Note: the PDK is modified. The flow below ran on IHP SG13G2 with a modified .lib file, in which the cells' delays, pin capacitances and power were randomly rescaled. The results are therefore not those of the original IHP SG13G2. The other PDK files (.lef, .gds, wire RC) are unchanged.

File: config.mk
export PLATFORM = ihp-sg13g2
export DESIGN_NAME = load_store_unit
export DESIGN_NICKNAME = d
export VERILOG_FILES = /design/src/rtl/load_store_unit.sv
export SDC_FILE = /design/constraint.sdc
export NUM_CORES = 1
export LEC_CHECK = 0
export BUFFER_PORTS_ARGS = -buffer_cell sg13g2_buf_2
export CORE_ASPECT_RATIO = 0.5
export CORE_MARGIN = 24
export CORE_UTILIZATION = 60
export CTS_BUF_LIST = sg13g2_buf_8
export DETAILED_ROUTE_END_ITERATION = 8
export LIB_FILES = /design/modified/sg13g2_stdcell_typ_1p20V_25C.lib
export PLACE_DENSITY = 0.9
export SLEW_MARGIN = 30
export SYNTH_ARGS = -nofsm -noshare
export SYNTH_HDL_FRONTEND = slang
export SYNTH_SLANG_ARGS = --single-unit
export TNS_END_PERCENT = 5
File: constraint.sdc
create_clock -name clk -period 1.94 [get_ports clk]
set_clock_uncertainty 0.15 [all_clocks]
set_input_delay 0.388 -clock clk [delete_from_list [all_inputs] [get_ports clk]]
set_output_delay 0.388 -clock clk [all_outputs]
set_load 0.02 [all_outputs]
File: src/rtl/load_store_unit.sv
// rtl/load_store_unit.sv - RV32I load/store unit with read-modify-write sub-word stores
module load_store_unit (
  input  logic        clk,
  input  logic        reset,
  input  logic        req_valid,
  output logic        req_ready,
  input  logic        req_write,
  input  logic [2:0]  req_funct3,
  input  logic [31:0] req_addr,
  input  logic [31:0] req_wdata,
  output logic        resp_valid,
  output logic [31:0] resp_rdata,
  output logic        resp_err,
  output logic        mem_read,
  output logic        mem_write,
  output logic [6:0]  mem_addr,
  output logic [31:0] mem_wdata,
  input  logic [31:0] mem_rdata
);

  typedef enum logic [2:0] {
    S_IDLE,
    S_RD,
    S_WR_SETUP,
    S_WR_PULSE,
    S_WR_HOLD,
    S_RESP
  } state_t;

  state_t      state_q;
  logic        write_q;
  logic [2:0]  funct3_q;
  logic [8:0]  addr_q;     // bits above 8 are only needed for the range check at acceptance
  logic [15:0] wdata_q;    // only the low halfword feeds the sub-word merge; SW data goes straight out

  logic        resp_valid_q;
  logic [31:0] resp_rdata_q;
  logic        resp_err_q;
  logic        mem_read_q;
  logic        mem_write_q;
  logic [6:0]  mem_addr_q;
  logic [31:0] mem_wdata_q;

  logic        legal_f3;
  logic        misaligned;
  logic        req_err;
  logic        needs_read;
  logic [4:0]  lane_sh;
  logic [31:0] lane_word;
  logic [31:0] load_ext;
  logic [31:0] merge_mask;
  logic [31:0] merged_word;

  assign req_ready  = (state_q == S_IDLE);
  assign resp_valid = resp_valid_q;
  assign resp_rdata = resp_rdata_q;
  assign resp_err   = resp_err_q;
  assign mem_read   = mem_read_q;
  assign mem_write  = mem_write_q;
  assign mem_addr   = mem_addr_q;
  assign mem_wdata  = mem_wdata_q;

  // Classify the incoming request: legality of funct3 for its direction, alignment and range
  always_comb begin
    legal_f3   = 1'b0;
    misaligned = 1'b0;
    if (req_write) begin
      legal_f3 = (req_funct3 == 3'b000) || (req_funct3 == 3'b001) || (req_funct3 == 3'b010);
    end else begin
      legal_f3 = (req_funct3 == 3'b000) || (req_funct3 == 3'b001) || (req_funct3 == 3'b010) ||
                 (req_funct3 == 3'b100) || (req_funct3 == 3'b101);
    end
    if (req_funct3[1:0] == 2'b01) misaligned = req_addr[0];
    if (req_funct3[1:0] == 2'b10) misaligned = (req_addr[1:0] != 2'b00);
    req_err    = !legal_f3 || misaligned || (req_addr[31:9] != 23'd0);
    // Loads and sub-word stores both need the current word first
    needs_read = !req_write || (req_funct3 != 3'b010);
  end

  // Lane selection, load extension and sub-word store merge from the captured request
  always_comb begin
    lane_sh   = {addr_q[1:0], 3'b000};
    lane_word = mem_rdata >> lane_sh;
    case (funct3_q)
      3'b000:  load_ext = {{24{lane_word[7]}}, lane_word[7:0]};
      3'b001:  load_ext = {{16{lane_word[15]}}, lane_word[15:0]};
      3'b100:  load_ext = {24'd0, lane_word[7:0]};
      3'b101:  load_ext = {16'd0, lane_word[15:0]};
      default: load_ext = mem_rdata;
    endcase
    merge_mask  = (funct3_q[0] ? 32'h0000_FFFF : 32'h0000_00FF) << lane_sh;
    merged_word = (mem_rdata & ~merge_mask) | (({16'd0, wdata_q} << lane_sh) & merge_mask);
  end

  // Sequencer: all outputs are registered and set on the transition into the state that owns them
  always_ff @(posedge clk) begin
    if (reset) begin
      state_q      <= S_IDLE;
      write_q      <= 1'b0;
      funct3_q     <= 3'd0;
      addr_q       <= 9'd0;
      wdata_q      <= 16'd0;
      resp_valid_q <= 1'b0;
      resp_rdata_q <= 32'd0;
      resp_err_q   <= 1'b0;
      mem_read_q   <= 1'b0;
      mem_write_q  <= 1'b0;
      mem_addr_q   <= 7'd0;
      mem_wdata_q  <= 32'd0;
    end else begin
      case (state_q)
        S_IDLE: begin
          if (req_valid) begin
            write_q  <= req_write;
            funct3_q <= req_funct3;
            addr_q   <= req_addr[8:0];
            wdata_q  <= req_wdata[15:0];
            if (req_err) begin
              state_q      <= S_RESP;
              resp_valid_q <= 1'b1;
              resp_err_q   <= 1'b1;
              resp_rdata_q <= 32'd0;
            end else if (needs_read) begin
              state_q    <= S_RD;
              mem_read_q <= 1'b1;
              mem_addr_q <= req_addr[8:2];
            end else begin
              state_q     <= S_WR_SETUP;
              mem_addr_q  <= req_addr[8:2];
              mem_wdata_q <= req_wdata;
            end
          end
        end
        S_RD: begin
          mem_read_q <= 1'b0;
          if (write_q) begin
            state_q     <= S_WR_SETUP;
            mem_wdata_q <= merged_word;
          end else begin
            state_q      <= S_RESP;
            mem_addr_q   <= 7'd0;
            resp_valid_q <= 1'b1;
            resp_err_q   <= 1'b0;
            resp_rdata_q <= load_ext;
          end
        end
        S_WR_SETUP: begin
          state_q     <= S_WR_PULSE;
          mem_write_q <= 1'b1;
        end
        S_WR_PULSE: begin
          state_q     <= S_WR_HOLD;
          mem_write_q <= 1'b0;
        end
        S_WR_HOLD: begin
          state_q      <= S_RESP;
          mem_addr_q   <= 7'd0;
          mem_wdata_q  <= 32'd0;
          resp_valid_q <= 1'b1;
          resp_err_q   <= 1'b0;
          resp_rdata_q <= 32'd0;
        end
        S_RESP: begin
          state_q      <= S_IDLE;
          resp_valid_q <= 1'b0;
          resp_err_q   <= 1'b0;
          resp_rdata_q <= 32'd0;
        end
        default: state_q <= S_IDLE;
      endcase
    end
  end

endmodule

File: ihp-sg13g2_excerpts/config.mk
# From ihp-sg13g2/config.mk (excerpt)
# The design's config.mk overrides what is set with ?=.
export DONT_USE_CELLS += \
sg13g2_lgcp_1 \
sg13g2_sighold \
sg13g2_slgcp_1 \
sg13g2_dfrbp_2
export CORE_MARGIN ?= 17.5
export PLACE_DENSITY ?= 0.65
export MIN_ROUTING_LAYER    ?= Metal2
export MAX_ROUTING_LAYER    ?= Metal5
File: ihp-sg13g2_excerpts/tech.lef
# From ihp-sg13g2/lef/sg13g2_tech.lef (excerpt)
LAYER Metal1
  TYPE ROUTING ;
  DIRECTION HORIZONTAL ;
  PITCH 0.42 ;
  WIDTH 0.16 ;
END Metal1
LAYER Metal2
  TYPE ROUTING ;
  DIRECTION VERTICAL ;
  PITCH 0.48 ;
  WIDTH 0.20 ;
END Metal2
LAYER Metal3
  TYPE ROUTING ;
  DIRECTION HORIZONTAL ;
  PITCH 0.42 ;
  WIDTH 0.20 ;
END Metal3
LAYER Metal4
  TYPE ROUTING ;
  DIRECTION VERTICAL ;
  PITCH 0.48 ;
  WIDTH 0.20 ;
END Metal4
LAYER Metal5
  TYPE ROUTING ;
  DIRECTION HORIZONTAL ;
  PITCH 0.42 ;
  WIDTH 0.20 ;
END Metal5
# From ihp-sg13g2/lef/sg13g2_stdcell.lef (excerpt)
SITE CoreSite
  CLASS CORE ;
  SIZE 0.48 BY 3.78 ;
END CoreSite
File: ihp-sg13g2_excerpts/setRC.tcl
# From ihp-sg13g2/setRC.tcl (excerpt)
# kohm/um and pF/um, for estimates until the routed wires are extracted.
set_layer_rc -layer Metal2 -resistance 2.53519E-03 -capacitance 1.69121E-04
set_layer_rc -layer Metal3 -resistance 1.54329E-03 -capacitance 1.82832E-04
set_layer_rc -layer Metal4 -resistance 6.31424E-04 -capacitance 1.66454E-04
set_layer_rc -layer Metal5 -resistance 6.84051E-04 -capacitance 8.57431E-05
set_wire_rc -signal -resistance 2.07259E-03 -capacitance 1.73072E-04
set_wire_rc -clock -resistance 2.48603E-03 -capacitance 1.44812E-04
File: ihp-sg13g2_excerpts/modified/cells.lib
/* modified .lib: these are not the original PDK's values */
/* Excerpt of the modified library that the flow read. Cells: for some kinds of gate, the type with
   the most instances after synthesis (run 1). It also covers part of the worst setup path after
   layout (run 1). Some of that path's arcs have their delay table, with only the index points near
   the path's slews and loads. Where several tables fit an arc's edges, the slowest sets its delay;
   tables that set no delay on this path are left out. The other tables are samples, cut to their
   first index points. Everything else is left out. */
/* /design/modified/sg13g2_stdcell_typ_1p20V_25C.lib (modified) */
library (sg13g2_stdcell_typ_1p20V_25C) {
  delay_model : table_lookup;
  capacitive_load_unit (1,pf);
  leakage_power_unit : "1pW";
  time_unit : "1ns";
  voltage_unit : "1V";
  nom_voltage : 1.2;
  power_lut_template (POWER_7x7ds1) {
    variable_1 : input_transition_time;
    variable_2 : total_output_net_capacitance;
  }
  lu_table_template (TIMING_DELAY_7x7ds1) {
    variable_1 : input_net_transition;
    variable_2 : total_output_net_capacitance;
  }
  power_lut_template (passive_POWER_7x1ds1) {
    variable_1 : input_transition_time;
  }
  cell (sg13g2_a21o_1) {
    area : 12.7008;
    pin (X) {
      direction : "output";
      function : "((A1*A2)+B1)";
      timing () {
        related_pin : "A2";
        timing_sense : positive_unate;
        timing_type : combinational;
        when : "!B1";
        cell_fall (TIMING_DELAY_7x7ds1) {
          index_1 ("0.0186, 0.0966, 0.174");
          index_2 ("0.001, 0.0234, 0.039, 0.0648");
          values ( \
            "0.0955253, 0.156781, 0.191152, 0.246212", \
            "0.125214, 0.187095, 0.221407, 0.27656", \
            "0.145875, 0.209064, 0.243658, 0.298946" \
          );
        }
      }
    }
    pin (A1) {
      direction : "input";
      capacitance : 0.002473;
      rise_capacitance : 0.00246608;
      fall_capacitance : 0.00247992;
    }
    pin (A2) {
      direction : "input";
      capacitance : 0.00255468;
      rise_capacitance : 0.00259476;
      fall_capacitance : 0.00251458;
    }
    pin (B1) {
      direction : "input";
      capacitance : 0.00239478;
      rise_capacitance : 0.00245332;
      fall_capacitance : 0.00233625;
    }
  }
  cell (sg13g2_a21oi_1) {
    area : 9.072;
    cell_leakage_power : 146.531;
    pin (Y) {
      direction : "output";
      function : "!((A1*A2)+B1)";
      internal_power () {
        related_pin : "B1";
        rise_power (POWER_7x7ds1) {
          index_1 ("0.0186, 0.0966, 0.174");
          index_2 ("0.001, 0.0234");
          values ( \
            "0.00141106, 0.0016926", \
            "0.00137366, 0.00153601", \
            "0.00147055, 0.00148784" \
          );
        }
      }
    }
    pin (A1) {
      direction : "input";
      capacitance : 0.00274267;
      rise_capacitance : 0.00271719;
      fall_capacitance : 0.00276815;
    }
    pin (A2) {
      direction : "input";
      capacitance : 0.00277504;
      rise_capacitance : 0.0028172;
      fall_capacitance : 0.00273288;
    }
    pin (B1) {
      direction : "input";
      capacitance : 0.00261924;
      rise_capacitance : 0.00268341;
      fall_capacitance : 0.00255509;
    }
  }
  cell (sg13g2_a221oi_1) {
    area : 14.5152;
    pin (Y) {
      direction : "output";
      function : "!((A1*A2)+(B1*B2)+C1)";
      timing () {
        related_pin : "A2";
        timing_sense : negative_unate;
        timing_type : combinational;
        when : "(A1 * B1 * !B2 * !C1)";
        cell_rise (TIMING_DELAY_7x7ds1) {
          index_1 ("0.0186, 0.0966, 0.174");
          index_2 ("0.001, 0.0234");
          values ( \
            "0.11269, 0.302365", \
            "0.141444, 0.332313", \
            "0.160977, 0.354561" \
          );
        }
      }
    }
    pin (A1) {
      direction : "input";
      capacitance : 0.00269956;
      rise_capacitance : 0.00267654;
      fall_capacitance : 0.00272258;
    }
    pin (A2) {
      direction : "input";
      capacitance : 0.00273225;
      rise_capacitance : 0.00277619;
      fall_capacitance : 0.00268831;
    }
    pin (B1) {
      direction : "input";
      capacitance : 0.00266132;
      rise_capacitance : 0.00265375;
      fall_capacitance : 0.00266889;
    }
    pin (B2) {
      direction : "input";
      capacitance : 0.00274874;
      rise_capacitance : 0.00280758;
      fall_capacitance : 0.00268991;
    }
    pin (C1) {
      direction : "input";
      capacitance : 0.00259887;
      rise_capacitance : 0.00266937;
      fall_capacitance : 0.00252837;
    }
  }
  cell (sg13g2_and3_1) {
    area : 12.7008;
    cell_leakage_power : 142.262;
    pin (X) {
      direction : "output";
      function : "(A*B*C)";
      timing () {
        related_pin : "A";
        timing_sense : positive_unate;
        timing_type : combinational;
        cell_rise (TIMING_DELAY_7x7ds1) {
          index_1 ("0.0186, 0.0966");
          index_2 ("0.001, 0.0234");
          values ( \
            "0.0449502, 0.082754", \
            "0.06085, 0.098909" \
          );
        }
      }
    }
    pin (A) {
      direction : "input";
      capacitance : 0.00235822;
      rise_capacitance : 0.0023516;
      fall_capacitance : 0.00236483;
    }
    pin (B) {
      direction : "input";
      capacitance : 0.0023384;
      rise_capacitance : 0.00237757;
      fall_capacitance : 0.00229923;
    }
    pin (C) {
      direction : "input";
      capacitance : 0.00234591;
      rise_capacitance : 0.00239625;
      fall_capacitance : 0.00229557;
    }
  }
  cell (sg13g2_buf_1) {
    area : 7.2576;
    cell_leakage_power : 179.817;
    pin (X) {
      direction : "output";
      function : "A";
      timing () {
        related_pin : "A";
        timing_sense : positive_unate;
        timing_type : combinational;
        cell_fall (TIMING_DELAY_7x7ds1) {
          index_1 ("0.0186, 0.0966, 0.174");
          index_2 ("0.001, 0.0234, 0.039");
          values ( \
            "0.0395237, 0.0809182, 0.107081", \
            "0.064111, 0.106602, 0.132814", \
            "0.0790658, 0.122598, 0.148892" \
          );
        }
      }
    }
    pin (A) {
      direction : "input";
      capacitance : 0.00187861;
      rise_capacitance : 0.00190297;
      fall_capacitance : 0.00185426;
    }
  }
  cell (sg13g2_dfrbpq_1) {
    area : 48.9888;
    cell_leakage_power : 449.254;
    pin (Q) {
      direction : "output";
      function : "IQ";
      timing () {
        related_pin : "CLK";
        timing_sense : non_unate;
        timing_type : rising_edge;
        cell_rise (TIMING_DELAY_7x7ds1) {
          index_1 ("0.0186, 0.0966");
          index_2 ("0.001, 0.0234");
          values ( \
            "0.0984766, 0.13958", \
            "0.122146, 0.163612" \
          );
        }
      }
    }
    pin (CLK) {
      direction : "input";
      capacitance : 0.00249271;
      rise_capacitance : 0.00267242;
      fall_capacitance : 0.00228306;
      internal_power () {
        rise_power (passive_POWER_7x1ds1) {
          index_1 ("0.0186, 0.0966");
          values ( \
            "0.0129248, 0.0124728" \
          );
        }
      }
    }
    pin (D) {
      direction : "input";
      capacitance : 0.00127766;
      rise_capacitance : 0.00126858;
      fall_capacitance : 0.00128675;
    }
    pin (RESET_B) {
      direction : "input";
      capacitance : 0.00457799;
      rise_capacitance : 0.00458693;
      fall_capacitance : 0.00457054;
    }
    ff (IQ,IQN) {
      clear : "RESET_B'";
      clocked_on : "CLK";
      next_state : "D";
    }
  }
  cell (sg13g2_inv_1) {
    area : 5.4432;
    cell_leakage_power : 68.6735;
    pin (Y) {
      direction : "output";
      function : "!(A)";
      timing () {
        related_pin : "A";
        timing_sense : negative_unate;
        timing_type : combinational;
        cell_rise (TIMING_DELAY_7x7ds1) {
          index_1 ("0.0186, 0.0966, 0.174");
          index_2 ("0.001, 0.0234");
          values ( \
            "0.0127501, 0.0526361", \
            "0.0246967, 0.078975", \
            "0.0306648, 0.0998386" \
          );
        }
      }
    }
    pin (A) {
      direction : "input";
      capacitance : 0.00321154;
      rise_capacitance : 0.0032695;
      fall_capacitance : 0.0031536;
    }
  }
  cell (sg13g2_mux2_1) {
    area : 18.144;
    cell_leakage_power : 209.388;
    pin (X) {
      direction : "output";
      function : "(!S*A0)+(S*A1)";
      timing () {
        related_pin : "A0";
        timing_sense : positive_unate;
        timing_type : combinational;
        cell_rise (TIMING_DELAY_7x7ds1) {
          index_1 ("0.0186, 0.0966");
          index_2 ("0.001, 0.0234");
          values ( \
            "0.0482127, 0.0913093", \
            "0.0698852, 0.113185" \
          );
        }
      }
      internal_power () {
        related_pin : "S";
        rise_power (POWER_7x7ds1) {
          index_1 ("0.0186, 0.0966, 0.174");
          index_2 ("0.001, 0.0234, 0.039");
          values ( \
            "0.0100752, 0.0104977, 0.0105282", \
            "0.00997383, 0.0103749, 0.0104397", \
            "0.0099392, 0.0102617, 0.01033" \
          );
        }
      }
    }
    pin (A0) {
      direction : "input";
      capacitance : 0.00264152;
      rise_capacitance : 0.00268186;
      fall_capacitance : 0.00260118;
    }
    pin (A1) {
      direction : "input";
      capacitance : 0.00274038;
      rise_capacitance : 0.00278056;
      fall_capacitance : 0.0027002;
    }
    pin (S) {
      direction : "input";
      capacitance : 0.00479779;
      rise_capacitance : 0.00484176;
      fall_capacitance : 0.00475383;
    }
  }
  cell (sg13g2_nand2_1) {
    area : 7.2576;
    cell_leakage_power : 69.0588;
    pin (Y) {
      direction : "output";
      function : "!(A*B)";
      timing () {
        related_pin : "A";
        timing_sense : negative_unate;
        timing_type : combinational;
        cell_rise (TIMING_DELAY_7x7ds1) {
          index_1 ("0.0186, 0.0966");
          index_2 ("0.001, 0.0234, 0.039");
          values ( \
            "0.0127221, 0.0486418, 0.0728538", \
            "0.0244751, 0.0725273, 0.097603" \
          );
        }
      }
    }
    pin (A) {
      direction : "input";
      capacitance : 0.00239532;
      rise_capacitance : 0.00242994;
      fall_capacitance : 0.0023607;
    }
    pin (B) {
      direction : "input";
      capacitance : 0.00247184;
      rise_capacitance : 0.0025697;
      fall_capacitance : 0.00237397;
    }
  }
  cell (sg13g2_nor2_1) {
    area : 7.2576;
    cell_leakage_power : 96.1913;
    pin (Y) {
      direction : "output";
      function : "!(A+B)";
      timing () {
        related_pin : "A";
        timing_sense : negative_unate;
        timing_type : combinational;
        cell_fall (TIMING_DELAY_7x7ds1) {
          index_1 ("0.174, 0.3294, 0.6408");
          index_2 ("0.001, 0.0234");
          values ( \
            "0.0485544, 0.115811", \
            "0.0632843, 0.154796", \
            "0.083166, 0.212126" \
          );
        }
      }
    }
    pin (A) {
      direction : "input";
      capacitance : 0.00334475;
      rise_capacitance : 0.0033134;
      fall_capacitance : 0.0033761;
    }
    pin (B) {
      direction : "input";
      capacitance : 0.00321097;
      rise_capacitance : 0.00329205;
      fall_capacitance : 0.00312987;
    }
  }
  cell (sg13g2_o21ai_1) {
    area : 9.072;
    cell_leakage_power : 195.026;
    pin (Y) {
      direction : "output";
      function : "!((A1+A2)*B1)";
      timing () {
        related_pin : "A1";
        timing_sense : negative_unate;
        timing_type : combinational;
        cell_rise (TIMING_DELAY_7x7ds1) {
          index_1 ("0.0186, 0.0966, 0.174");
          index_2 ("0.001, 0.0234");
          values ( \
            "0.046789, 0.156539", \
            "0.0667438, 0.179222", \
            "0.0797188, 0.198635" \
          );
        }
      }
    }
    pin (A1) {
      direction : "input";
      capacitance : 0.0034727;
      rise_capacitance : 0.00356811;
      fall_capacitance : 0.00337729;
    }
    pin (A2) {
      direction : "input";
      capacitance : 0.00344082;
      rise_capacitance : 0.00363337;
      fall_capacitance : 0.00324827;
    }
    pin (B1) {
      direction : "input";
      capacitance : 0.00330592;
      rise_capacitance : 0.00339861;
      fall_capacitance : 0.00321323;
    }
  }
  cell (sg13g2_or2_1) {
    area : 9.072;
    cell_leakage_power : 96.5118;
    pin (X) {
      direction : "output";
      function : "(A+B)";
    }
    pin (A) {
      direction : "input";
      capacitance : 0.00298719;
      rise_capacitance : 0.00297575;
      fall_capacitance : 0.00299861;
    }
    pin (B) {
      direction : "input";
      capacitance : 0.00277952;
      rise_capacitance : 0.00284224;
      fall_capacitance : 0.00271678;
    }
  }
  cell (sg13g2_or4_1) {
    area : 14.5152;
    pin (X) {
      direction : "output";
      function : "(A+B+C+D)";
      timing () {
        related_pin : "C";
        timing_sense : positive_unate;
        timing_type : combinational;
        cell_fall (TIMING_DELAY_7x7ds1) {
          index_1 ("0.0186, 0.0966");
          index_2 ("0.001, 0.0234");
          values ( \
            "0.128003, 0.194715", \
            "0.147736, 0.21494" \
          );
        }
      }
    }
    pin (A) {
      direction : "input";
      capacitance : 0.0031313;
      rise_capacitance : 0.00314723;
      fall_capacitance : 0.00311536;
    }
    pin (B) {
      direction : "input";
      capacitance : 0.00302155;
      rise_capacitance : 0.00306402;
      fall_capacitance : 0.00297909;
    }
    pin (C) {
      direction : "input";
      capacitance : 0.00298191;
      rise_capacitance : 0.0030436;
      fall_capacitance : 0.00292024;
    }
    pin (D) {
      direction : "input";
      capacitance : 0.00288257;
      rise_capacitance : 0.00300875;
      fall_capacitance : 0.00275639;
    }
  }
  cell (sg13g2_tiehi) {
    area : 7.2576;
    cell_leakage_power : 60.9694;
    pin (L_HI) {
      direction : "output";
      function : "1";
    }
  }
}
The following results are with the modified .lib, not the original.
==> Cells and area after synthesis (run 1), for the excerpt's cell types <==
{ "synth_cells_by_type": {"columns": ["lib_cell", "count", "total_area_um2"], "rows": [
  ["dfrbpq_1", 100, 4898.9],
  ["a21oi_1", 85, 771.1],
  ["a221oi_1", 75, 1088.6],
  ["nand2_1", 69, 500.8],
  ["buf_1", 60, 435.5],
  ["inv_1", 56, 304.8],
  ["mux2_1", 52, 943.5],
  ["o21ai_1", 47, 426.4],
  ["a21o_1", 25, 317.5],
  ["nor2_1", 16, 116.1],
  ["and3_1", 8, 101.6],
  ["or2_1", 4, 36.3],
  ["or4_1", 1, 14.5],
  ["tiehi", 1, 7.3],
  ["other types (17)", 76, 983.4],
  ["total", 675, 10946.3]
]} }

==> Slew, load and delay along the final worst setup path (run 1) <==
Extracted parasitics: loads include the wires, and delays are computed at the effective capacitance, not at the whole load.
{ "layout_path_start": {"path_type": "input to register", "input_arrival_ns": 0.3880} }
{ "layout_path_arcs": {"columns": ["lib_cell", "arc", "edge_in_out", "wire_delay_in_ns", "input_slew_ns", "fanout", "load_pF", "arc_delay_ns"], "rows": [
  ["buf_2", "A -> X", "fall -> fall", 0.0000, 0.0001, 3, 0.0104, 0.0488],
  ["a221oi_1", "A2 -> Y", "fall -> rise", 0.0001, 0.0209, 2, 0.0122, 0.2083],
  ["nor2_1", "A -> Y", "rise -> fall", 0.0002, 0.2011, 3, 0.0186, 0.1072],
  ["or4_1", "C -> X", "fall -> fall", 0.0002, 0.0778, 2, 0.0171, 0.1909],
  ["a21o_1", "A2 -> X", "fall -> fall", 0.0005, 0.0687, 8, 0.0339, 0.1988],
  ["buf_1", "A -> X", "fall -> fall", 0.0003, 0.1102, 4, 0.0144, 0.0922],
  ["buf_1", "A -> X", "fall -> fall", 0.0001, 0.0409, 7, 0.0280, 0.0957],
  ["a221oi_1", "A2 -> Y", "fall -> rise", 0.0003, 0.0694, 1, 0.0042, 0.1583]
]} }
{ "layout_capture": {"arrival_time_ns": 1.4899, "required_ns": 1.8566, "path_slack_ns": 0.3667} }

The following results are with the modified .lib, not the original.
==> out/metrics.cfg, run 1 <==
[pwr]
power_density_nw_per_um2=441
irDropWorstVdd_v=0.00920
leakage_uw=0.362

[synth]
yosysWarnings=1
synthTopCellsByArea=dfrbpq_1, a221oi_1, mux2_1, a21oi_1, nand2_1
synth_top_cell_by_area=dfrbpq_1
syn_avg_cell_area_um2=16.2
ys_seq_area_share_pct=44.8
synth_ff_type=dfrbpq_1
synth.distinct_cells=31
synth_top_area_share_pct=44.8
synth_cells=675
synth_area_um2=10900
ys_seq_elements=100

[clock_tree]
path_clk_slew_ps=20
clk_path_buf_depth=2
holdBufCountCts=0
cts_buffers=17
worstSkewPairLatency_ps=160
htree_levels=4
cts.repair.resized=0
cts.sinks=100
cts_setup_buffers=0
root_buffer=buf_8
cts_tree=built

[global_routing]
grt_pass1_vias=6282
grt_max_degree=17
overflow=0
grt_pass1_wl_mm=45.3
antenna_found_initial=0
grt_usage_pct=11.7

[timing]
setup_viol=0
min_period_ps=1570
tightest_slew_ps=472
period_share_pct=81.1
rsz0062_at_grt=no
fanout_violations=1
fmax_mhz=636
fin_ws_ps=367
hold_violations=0
relSlewSlack_pct=81.2
timing_max_transition_violations_final=0
tns_ps=0

[die]
core.rowCount=24
coreArea_um2=17300
dieWidth_um=239
ioPinCount=179
start_util_pct=63.3
n_tap_cell=0
dieHeight_um=144
die-area_um2=34300

[finish]
antennaDiodeCount=0
area_delta_synth_final_pct=24.8
fin_nets=1082
n_fill_cell=694
layout.cells.non_filler=989
seq_area_um2=4900
drive_gt1_share_pct=20.2
multi_input_area_um2=5070
final_cell_area_um2=13700

[route]
drc=0
vias=6299
drt_first_pass_iters=4
ant_nets=0
finalWirelength_mm=30.5
wl_per_cell_um=30.8
viasPerCell=6.37
drt_iter0_drc=737

[critical_path]
start_kind=input port
crit_type=in -> reg
crit_required_ps=1860
crit_chain=buf_2, a221oi_1, nor2_1, or4_1, a21o_1, buf_1, buf_1, a221oi_1
critical_path_arrival_ps=1490
rrSetupSlack_ps=510
crit_slowest_cell=a221oi_1
cp_max_fo=8
cp-end-kind=flop
cpPeakStageDelay_ps=210

[place]
hpwl_mm=25.2
gp_congestion=0.570
placed_area_um2=13200
io_buffers=178
placed_cells=960
preCtsSetupSlack_ps=221

[outcome]
violations=max-fanout violations
status=finished with violations

[run]
drv_cap=0

[hold_path]
hp-class=reg -> reg

-- layout make-up --
| type | instances | area share, % |
|---|---|---|
| inverter | 56 | 2.23 |
| timing repair buffer | 258 | 16.1 |
| clock inverter | 12 | 0.478 |
| sequential | 100 | 35.9 |
| multi-input combinational | 446 | 37.1 |
| clock buffer | 17 | 2.94 |
| tie | 100 | 5.31 |
-- registers in the layout, summed over array words and instances, names as in the netlist --
signal      flops
mem_wdata      32
resp_rdata     32
wdata_q        16
mem_addr        7
funct3_q        3
state_q         3
addr_q          2
mem_read        1
mem_write       1
resp_err        1
resp_valid      1
write_q         1
-- critical path, delay by kind of cell --
family | cells | cell delay [ps]
buffers and inverters | 3 | 240
AOI/OAI and AO/OA | 3 | 570
and+or+nand+nor | 2 | 300
-- per-layer routing --
layer | part of all wire [%] | up-vias | global-route usage, % | routed length (um)
Metal4 | 6.6 | 16 | 1.35 | 2010
Metal3 | 44 | 331 | 18.2 | 13300
Metal5 | 0.48 | - | 0 | 146
Metal1 | - | 3042 | - | -
Metal2 | 49 | 2910 | 28.9 | 15000
-- where the power goes --
part           switching, uW  internal (uW)
combinational            683            426
sequential              79.7           3590
clock                    508            740
total                   1270           4750
-- synth_stat cells, types with 2 or more instances --
cell type  count
nor4_1        14
nand2_1       69
nand2b_1      11
buf_16         3
nor2_1        16
mux2_1        52
buf_1         60
a221oi_1      75
dfrbpq_1     100
nand4_1        2
buf_2          8
or3_1          3
o21ai_1       47
or2_1          4
nand3_1        8
and3_1         8
a21oi_1       85
and2_1         2
nor4_2         2
nor3_1         4
mux4_1         2
nor2b_1        5
inv_1         56
nand3b_1       8
a21o_1        25
-- final timing paths --
check	from	to	cells after the start
min	resp_valid$_SDFFE_PP0P_	resp_valid$_SDFFE_PP0P_	2
min reg2reg	resp_valid$_SDFFE_PP0P_	resp_valid$_SDFFE_PP0P_	2
max reg2reg	addr_q[1]$_SDFFE_PP0P_	mem_wdata[29]$_SDFFE_PP0P_	7
max	req_write	mem_wdata[3]$_SDFFE_PP0P_	8
-- metrics by stage --
| step | hold slack, ps | utilization (%) | power, uW |
|---|---|---|---|
| 2_1_floorplan | 33.4 | - | 4360 |
| 3_3_place_gp | 33.7 | 76.3 | 4730 |
| 3_5_place_dp | 38.8 | 76.3 | 4770 |
| 4_1_cts | 41.9 | 79.0 | 6010 |
| 5_1_grt | 54.9 | 79.0 | 6240 |
| 6_report | 46.3 | 79.0 | 6030 |
-- placed cells by master (no fill, tap or decap), types with 16 or more instances in the layout --
master	synthesis	final
nor2_1	16	16
buf_8	1	17
a21o_1	25	25
buf_2	8	178
mux2_1	52	52
inv_1	56	68
buf_1	60	80
dfrbpq_1	100	100
o21ai_1	47	47
tiehi	1	100
a221oi_1	75	75
nand2_1	69	69
a21oi_1	85	85
-- kinds of logic (layout without fill, tap and decap cells) --
logic type	after synthesis	count (layout)	synth area share [%]
AO/OA/AOI/OAI	233	233	23.9
buffers and inverters	128	343	8.88
flip-flops	100	100	44.8
multiplexers	54	54	9.32
other	1	100	0.0663
AND/OR/NAND/NOR	159	159	13.1
(Power assumes the default switching activity.)
==> run 2: changes to the inputs <==
- ABC_AREA: unset -> 1
- CORE_UTILIZATION: 60 -> 57
- PLACE_DENSITY: 0.9 -> 0.83
- clock period: 1.94 -> 1.6 ns (I/O delays scaled with it)
The following results are with the modified .lib, not the original.
==> out/metrics.cfg, run 2 <==
[clock_tree]
cts.repair.resized=0
cts_buffers=17
clk_path_buf_depth=2
path_clk_slew_ps=20
cts_tree=built
htree_levels=4
root_buffer=buf_8
cts_setup_buffers=0
cts.sinks=100
worstSkewPairLatency_ps=150
holdBufCountCts=0

[finish]
area_delta_synth_final_pct=16.6
final_common_cell=nand2_1
n_fill_cell=1190
antennaDiodeCount=0
fin_nets=1440
layout.cells.non_filler=1347
layout_common_cells=nand2_1, buf_2, inv_1
drive_gt1_share_pct=28.3

[die]
coreArea_um2=22000
core.rowCount=27
dieHeight_um=156
n_tap_cell=0
ioPinCount=179
start_util_pct=60.3
dieWidth_um=264
die-area_um2=41200

[pwr]
leakage_uw=0.525
power_density_nw_per_um2=688
power.switching_uw=3260
pwr-share-clk_pct=14.3
intPower_uw=7400
switching_share_pct=30.6
irDropWorstVdd_v=0.0120
p_comb_share_pct=37.1
seqPwrFrac_pct=48.6

[synth]
synth_top_area_share_pct=36.8
ys_seq_area_share_pct=36.8
synth_cells=1023
synth.distinct_cells=24
syn_avg_cell_area_um2=13.0
synth_area_um2=13300
ys_seq_elements=100
synth_most_common_cell=nand2_1
synth_common_cells=nand2_1, inv_1, dfrbpq_1
synth_top_cell_by_area=dfrbpq_1
synth_ff_type=dfrbpq_1
yosysWarnings=1
synthTopCellsByArea=dfrbpq_1, nand2_1, o21ai_1, nor2_2, inv_1

[timing]
fmax_mhz=819
min_period_ps=1220
rsz0062_at_grt=no
tightest_slew_ps=193
fanout_violations=1
setup_viol=0
tns_ps=0
timing_max_transition_violations_final=0
hold_violations=0
relSlewSlack_pct=92.3
whs_ps=46.6
period_share_pct=76.3

[global_routing]
grt_usage_pct=10.2
grt_max_degree=17
grt_pass1_vias=7012
antenna_found_initial=0
overflow=0
grt_pass1_wl_mm=48.0

[outcome]
status=finished with violations
violations=max-fanout violations

[route]
vias=6965
finalWirelength_mm=31.7
drt_iter0_drc=426
wl_per_cell_um=23.6
ant_nets=0
drc=0
viasPerCell=5.17
drt_first_pass_iters=5

[place]
io_buffers=178
hpwl_mm=26.9
gp_congestion=0.548
placed_cells=1318

[run]
drv_cap=0

[critical_path]
crit_type=in -> reg
cp_max_fo=7
critical_path_arrival_ps=1150
worst-r2r-cell-count=9
cp-end-kind=flop
start_kind=input port
crit_required_ps=1530

[hold_path]
hp-class=reg -> reg
holdPathStages=4

run 2: per-stage QoR:
step | power [uW] | worst slack (ps) | utilization (%) | instance area [um^2]
5_1_grt | 11300 | 285 | 70.4 | 15500
6_report | 10700 | 379 | 70.4 | 15500
4_1_cts | 10700 | 399 | 70.4 | 15500
3_3_place_gp | 8990 | 287 | 68.2 | 15000
2_1_floorplan | 8510 | 593 | - | 14000
3_5_place_dp | 9110 | 237 | 68.2 | 15000
run 2: final timing paths:
| kind | end | slack [ps] | from |
|---|---|---|---|
| max | mem_wdata[27]$_SDFFE_PP0P_ | 380 | req_addr[11] |
| min | resp_rdata[16]$_SDFFE_PP0P_ | 50 | resp_rdata[16]$_SDFFE_PP0P_ |
| max reg2reg | mem_wdata[23]$_SDFFE_PP0P_ | 390 | state_q[1]$_SDFFE_PP0P_ |
| min reg2reg | resp_rdata[16]$_SDFFE_PP0P_ | 50 | resp_rdata[16]$_SDFFE_PP0P_ |
run 2: per-layer routing:
metal,up-vias,wire [um],GRT usage (%)
Metal1,3714,-,-
Metal2,3022,17300,26.4
Metal3,219,13200,15.6
Metal4,10,1210,0.140
Metal5,-,105,0.0755
run 2: power by group through the flow:
stage | Combinational [uW] | Clock [uW] | Sequential (uW)
floorplan | 3100 | 0 | 5420
global placement | 3800 | 0 | 5190
detailed placement | 3900 | 0 | 5210
CTS | 3930 | 1550 | 5190
global route | 4370 | 1660 | 5240
finish | 3960 | 1520 | 5180
run 2: kinds of logic (layout without fill, tap and decap cells):
| kind of cell | after synthesis | in the layout | share of synthesized area, % |
|---|---|---|---|
| buffers and inverters | 211 | 436 | 15.3 |
| flip-flops | 100 | 100 | 36.8 |
| other | 1 | 100 | 0.0546 |
| AO/OA/AOI/OAI | 109 | 109 | 7.82 |
| AND/OR/NAND/NOR | 602 | 602 | 40.0 |
run 2: area by class of cell:
| type | instances | area [um^2] | share of cell area (%) |
|---|---|---|---|
| Multi-Input combinational cell | 711 | 6360 | 41.0 |
| Sequential cell | 100 | 4900 | 31.6 |
| Timing Repair Buffer | 255 | 2180 | 14.0 |
| Inverter | 152 | 876 | 5.65 |
| Tie cell | 100 | 726 | 4.68 |
| Clock buffer | 17 | 401 | 2.59 |
| Clock inverter | 12 | 65.3 | 0.421 |
run 2: worst max-delay path, stage by stage:
cell      delay [ps]
buf_2             50
inv_2             10
nand3b_1          40
nor2_1            50
nand4_1          120
nand2_2           50
nand4_1          170
buf_2            130
buf_1            110
nand2b_2          30
nand2_2           30
nor2_2            40
==> run 3: changes to the inputs <==
- ABC_AREA: 1 -> 0
- CORE_UTILIZATION: 57 -> 50
- PLACE_DENSITY: 0.83 -> 0.8
- clock period: 1.6 -> 1 ns (I/O delays scaled with it)
The following results are with the modified .lib, not the original.
==> out/metrics.cfg, run 3 (synthesis gave the netlist of run 1 again) <==
[timing]
timing_max_transition_violations_final=0
fin_ws_ps=-152
relSlewSlack_pct=91.2
tns_ps=-7750
period_share_pct=115
setup_viol=74
rsz0062_at_grt=yes
hold_violations=0
fmax_mhz=868
fanout_violations=1
tightest_slew_ps=220
min_period_ps=1150

[clock_tree]
path_clk_slew_ps=20
clk_path_buf_depth=2
cts_tree=built
root_buffer=buf_8
htree_levels=4
worstSkewPairLatency_ps=160
holdBufCountCts=0
cts_buffers=17
cts.sinks=100

[finish]
area_delta_synth_final_pct=33.3
antennaDiodeCount=0
fin_nets=1170
final_common_cell=buf_2
drive_gt1_share_pct=24.3
layout.cells.non_filler=1077
fin_util_pct=68.4
layout_common_cells=buf_2, buf_1, dfrbpq_1, tiehi, a21oi_1

[pwr]
irDropWorstVdd_v=0.0133
leakage_uw=0.572
power_density_nw_per_um2=821
p_total_uw=12000

[route]
drc=0
vias=6582
wl_per_cell_um=29.7
finalWirelength_mm=32.0
drt_first_pass_iters=5
ant_nets=0
drt_iter0_drc=683
viasPerCell=6.11

[place]
io_buffers=178
placed_cells=1043
preCtsSetupSlack_ps=-346
gp_congestion=0.530
hpwl_mm=26.1

[die]
die-area_um2=39300
ioPinCount=179
n_tap_cell=0
core.rowCount=27
dieWidth_um=257
coreArea_um2=21300
dieHeight_um=153
start_util_pct=51.4

[global_routing]
grt_max_degree=17
antenna_found_initial=0
use_metal4_pct=0.729
grt_pass1_wl_mm=47.1
grt_pass1_vias=6536
overflow=0
grt_usage_pct=10.6
use_metal2_pct=26.5
metal3_usage_pct=16.1
busiest_layer=Metal2

[outcome]
status=finished with violations
violations=max-fanout violations, negative setup slack

[critical_path]
start_kind=input port
crit_type=in -> reg
cp-end-kind=flop
critical_path_arrival_ps=1070
cp_max_fo=6
crit_required_ps=920
rrSetupSlack_ps=-90

[hold_path]
hp-class=in -> reg

[run]
drv_cap=0

==> run 3: cell types whose count changed in the layout (fill, tap and decap cells not counted), sizes merged, moves of 7 or more <==
cell	change
nand3b	+7
nand3	-72
mux2	+52
and3	+8
nor4	+16
a221oi	+75
nor2	-72
a21o	+11
o21ai	-46
a21oi	+84
nand2b	-52
nand2	-289
buf	+91
inv	-96
==> run 3: stage by stage <==
| stage | hold slack (ps) | cell area [um^2] |
|---|---|---|
| 6_report | 17.3 | 14600 |
| 3_3_place_gp | 34.9 | 13900 |
| 4_1_cts | 9.80 | 14500 |
| 2_1_floorplan | 33.4 | 11700 |
| 5_1_grt | 6.43 | 14600 |
| 3_5_place_dp | 44.5 | 13900 |
==> run 3: power breakdown <==
part | switching [uW] | total, uW | internal, uW
Sequential | 154 | 7120 | 6960
Combinational | 1380 | 2420 | 1040
Clock | 993 | 2430 | 1430
==> run 3: what timing repair did <==
item	4_1_cts	5_1_grt
setup buffers	4	1
pin swaps	10	10
endpoints found under the setup margin	69	77
resized for setup	13	13
gates cloned	0	0
==> run 3: worst max-delay path, stage by stage <==
cell and delay (ps):
buf_16 40, a221oi_1 170, nor2_1 70, or4_1 170
a21o_2 180, buf_2 90, a221oi_1 140
==> run 3: final cells by class <==
cell class | instances | area [um^2]
Multi-Input combinational cell | 446 | 5100
Fill cell | 1040 | 6720
Clock inverter | 12 | 65.3
Sequential cell | 100 | 4900
Clock buffer | 17 | 401
Timing Repair Buffer | 346 | 3090
Tie cell | 100 | 726
Inverter | 56 | 305
==> run 3: per-layer routing <==
layer	vias up	part of all wire, %	wire length [um]
Metal4	9	7.5	2400
Metal1	3222	-	-
Metal5	-	0.24	78
Metal3	385	42	13300
Metal2	2966	51	16200
==> run 3: path summary, 6_finish.rpt <==
path / end / cells past startpoint / startpoint
max: mem_wdata[29]$_SDFFE_PP0P_ / 7 / req_write
min reg2reg: resp_valid$_SDFFE_PP0P_ / 2 / resp_valid$_SDFFE_PP0P_
max reg2reg: mem_wdata[18]$_SDFFE_PP0P_ / 8 / state_q[2]$_SDFFE_PP0P_
min: wdata_q[5]$_SDFFE_PP0P_ / 3 / req_wdata[5]
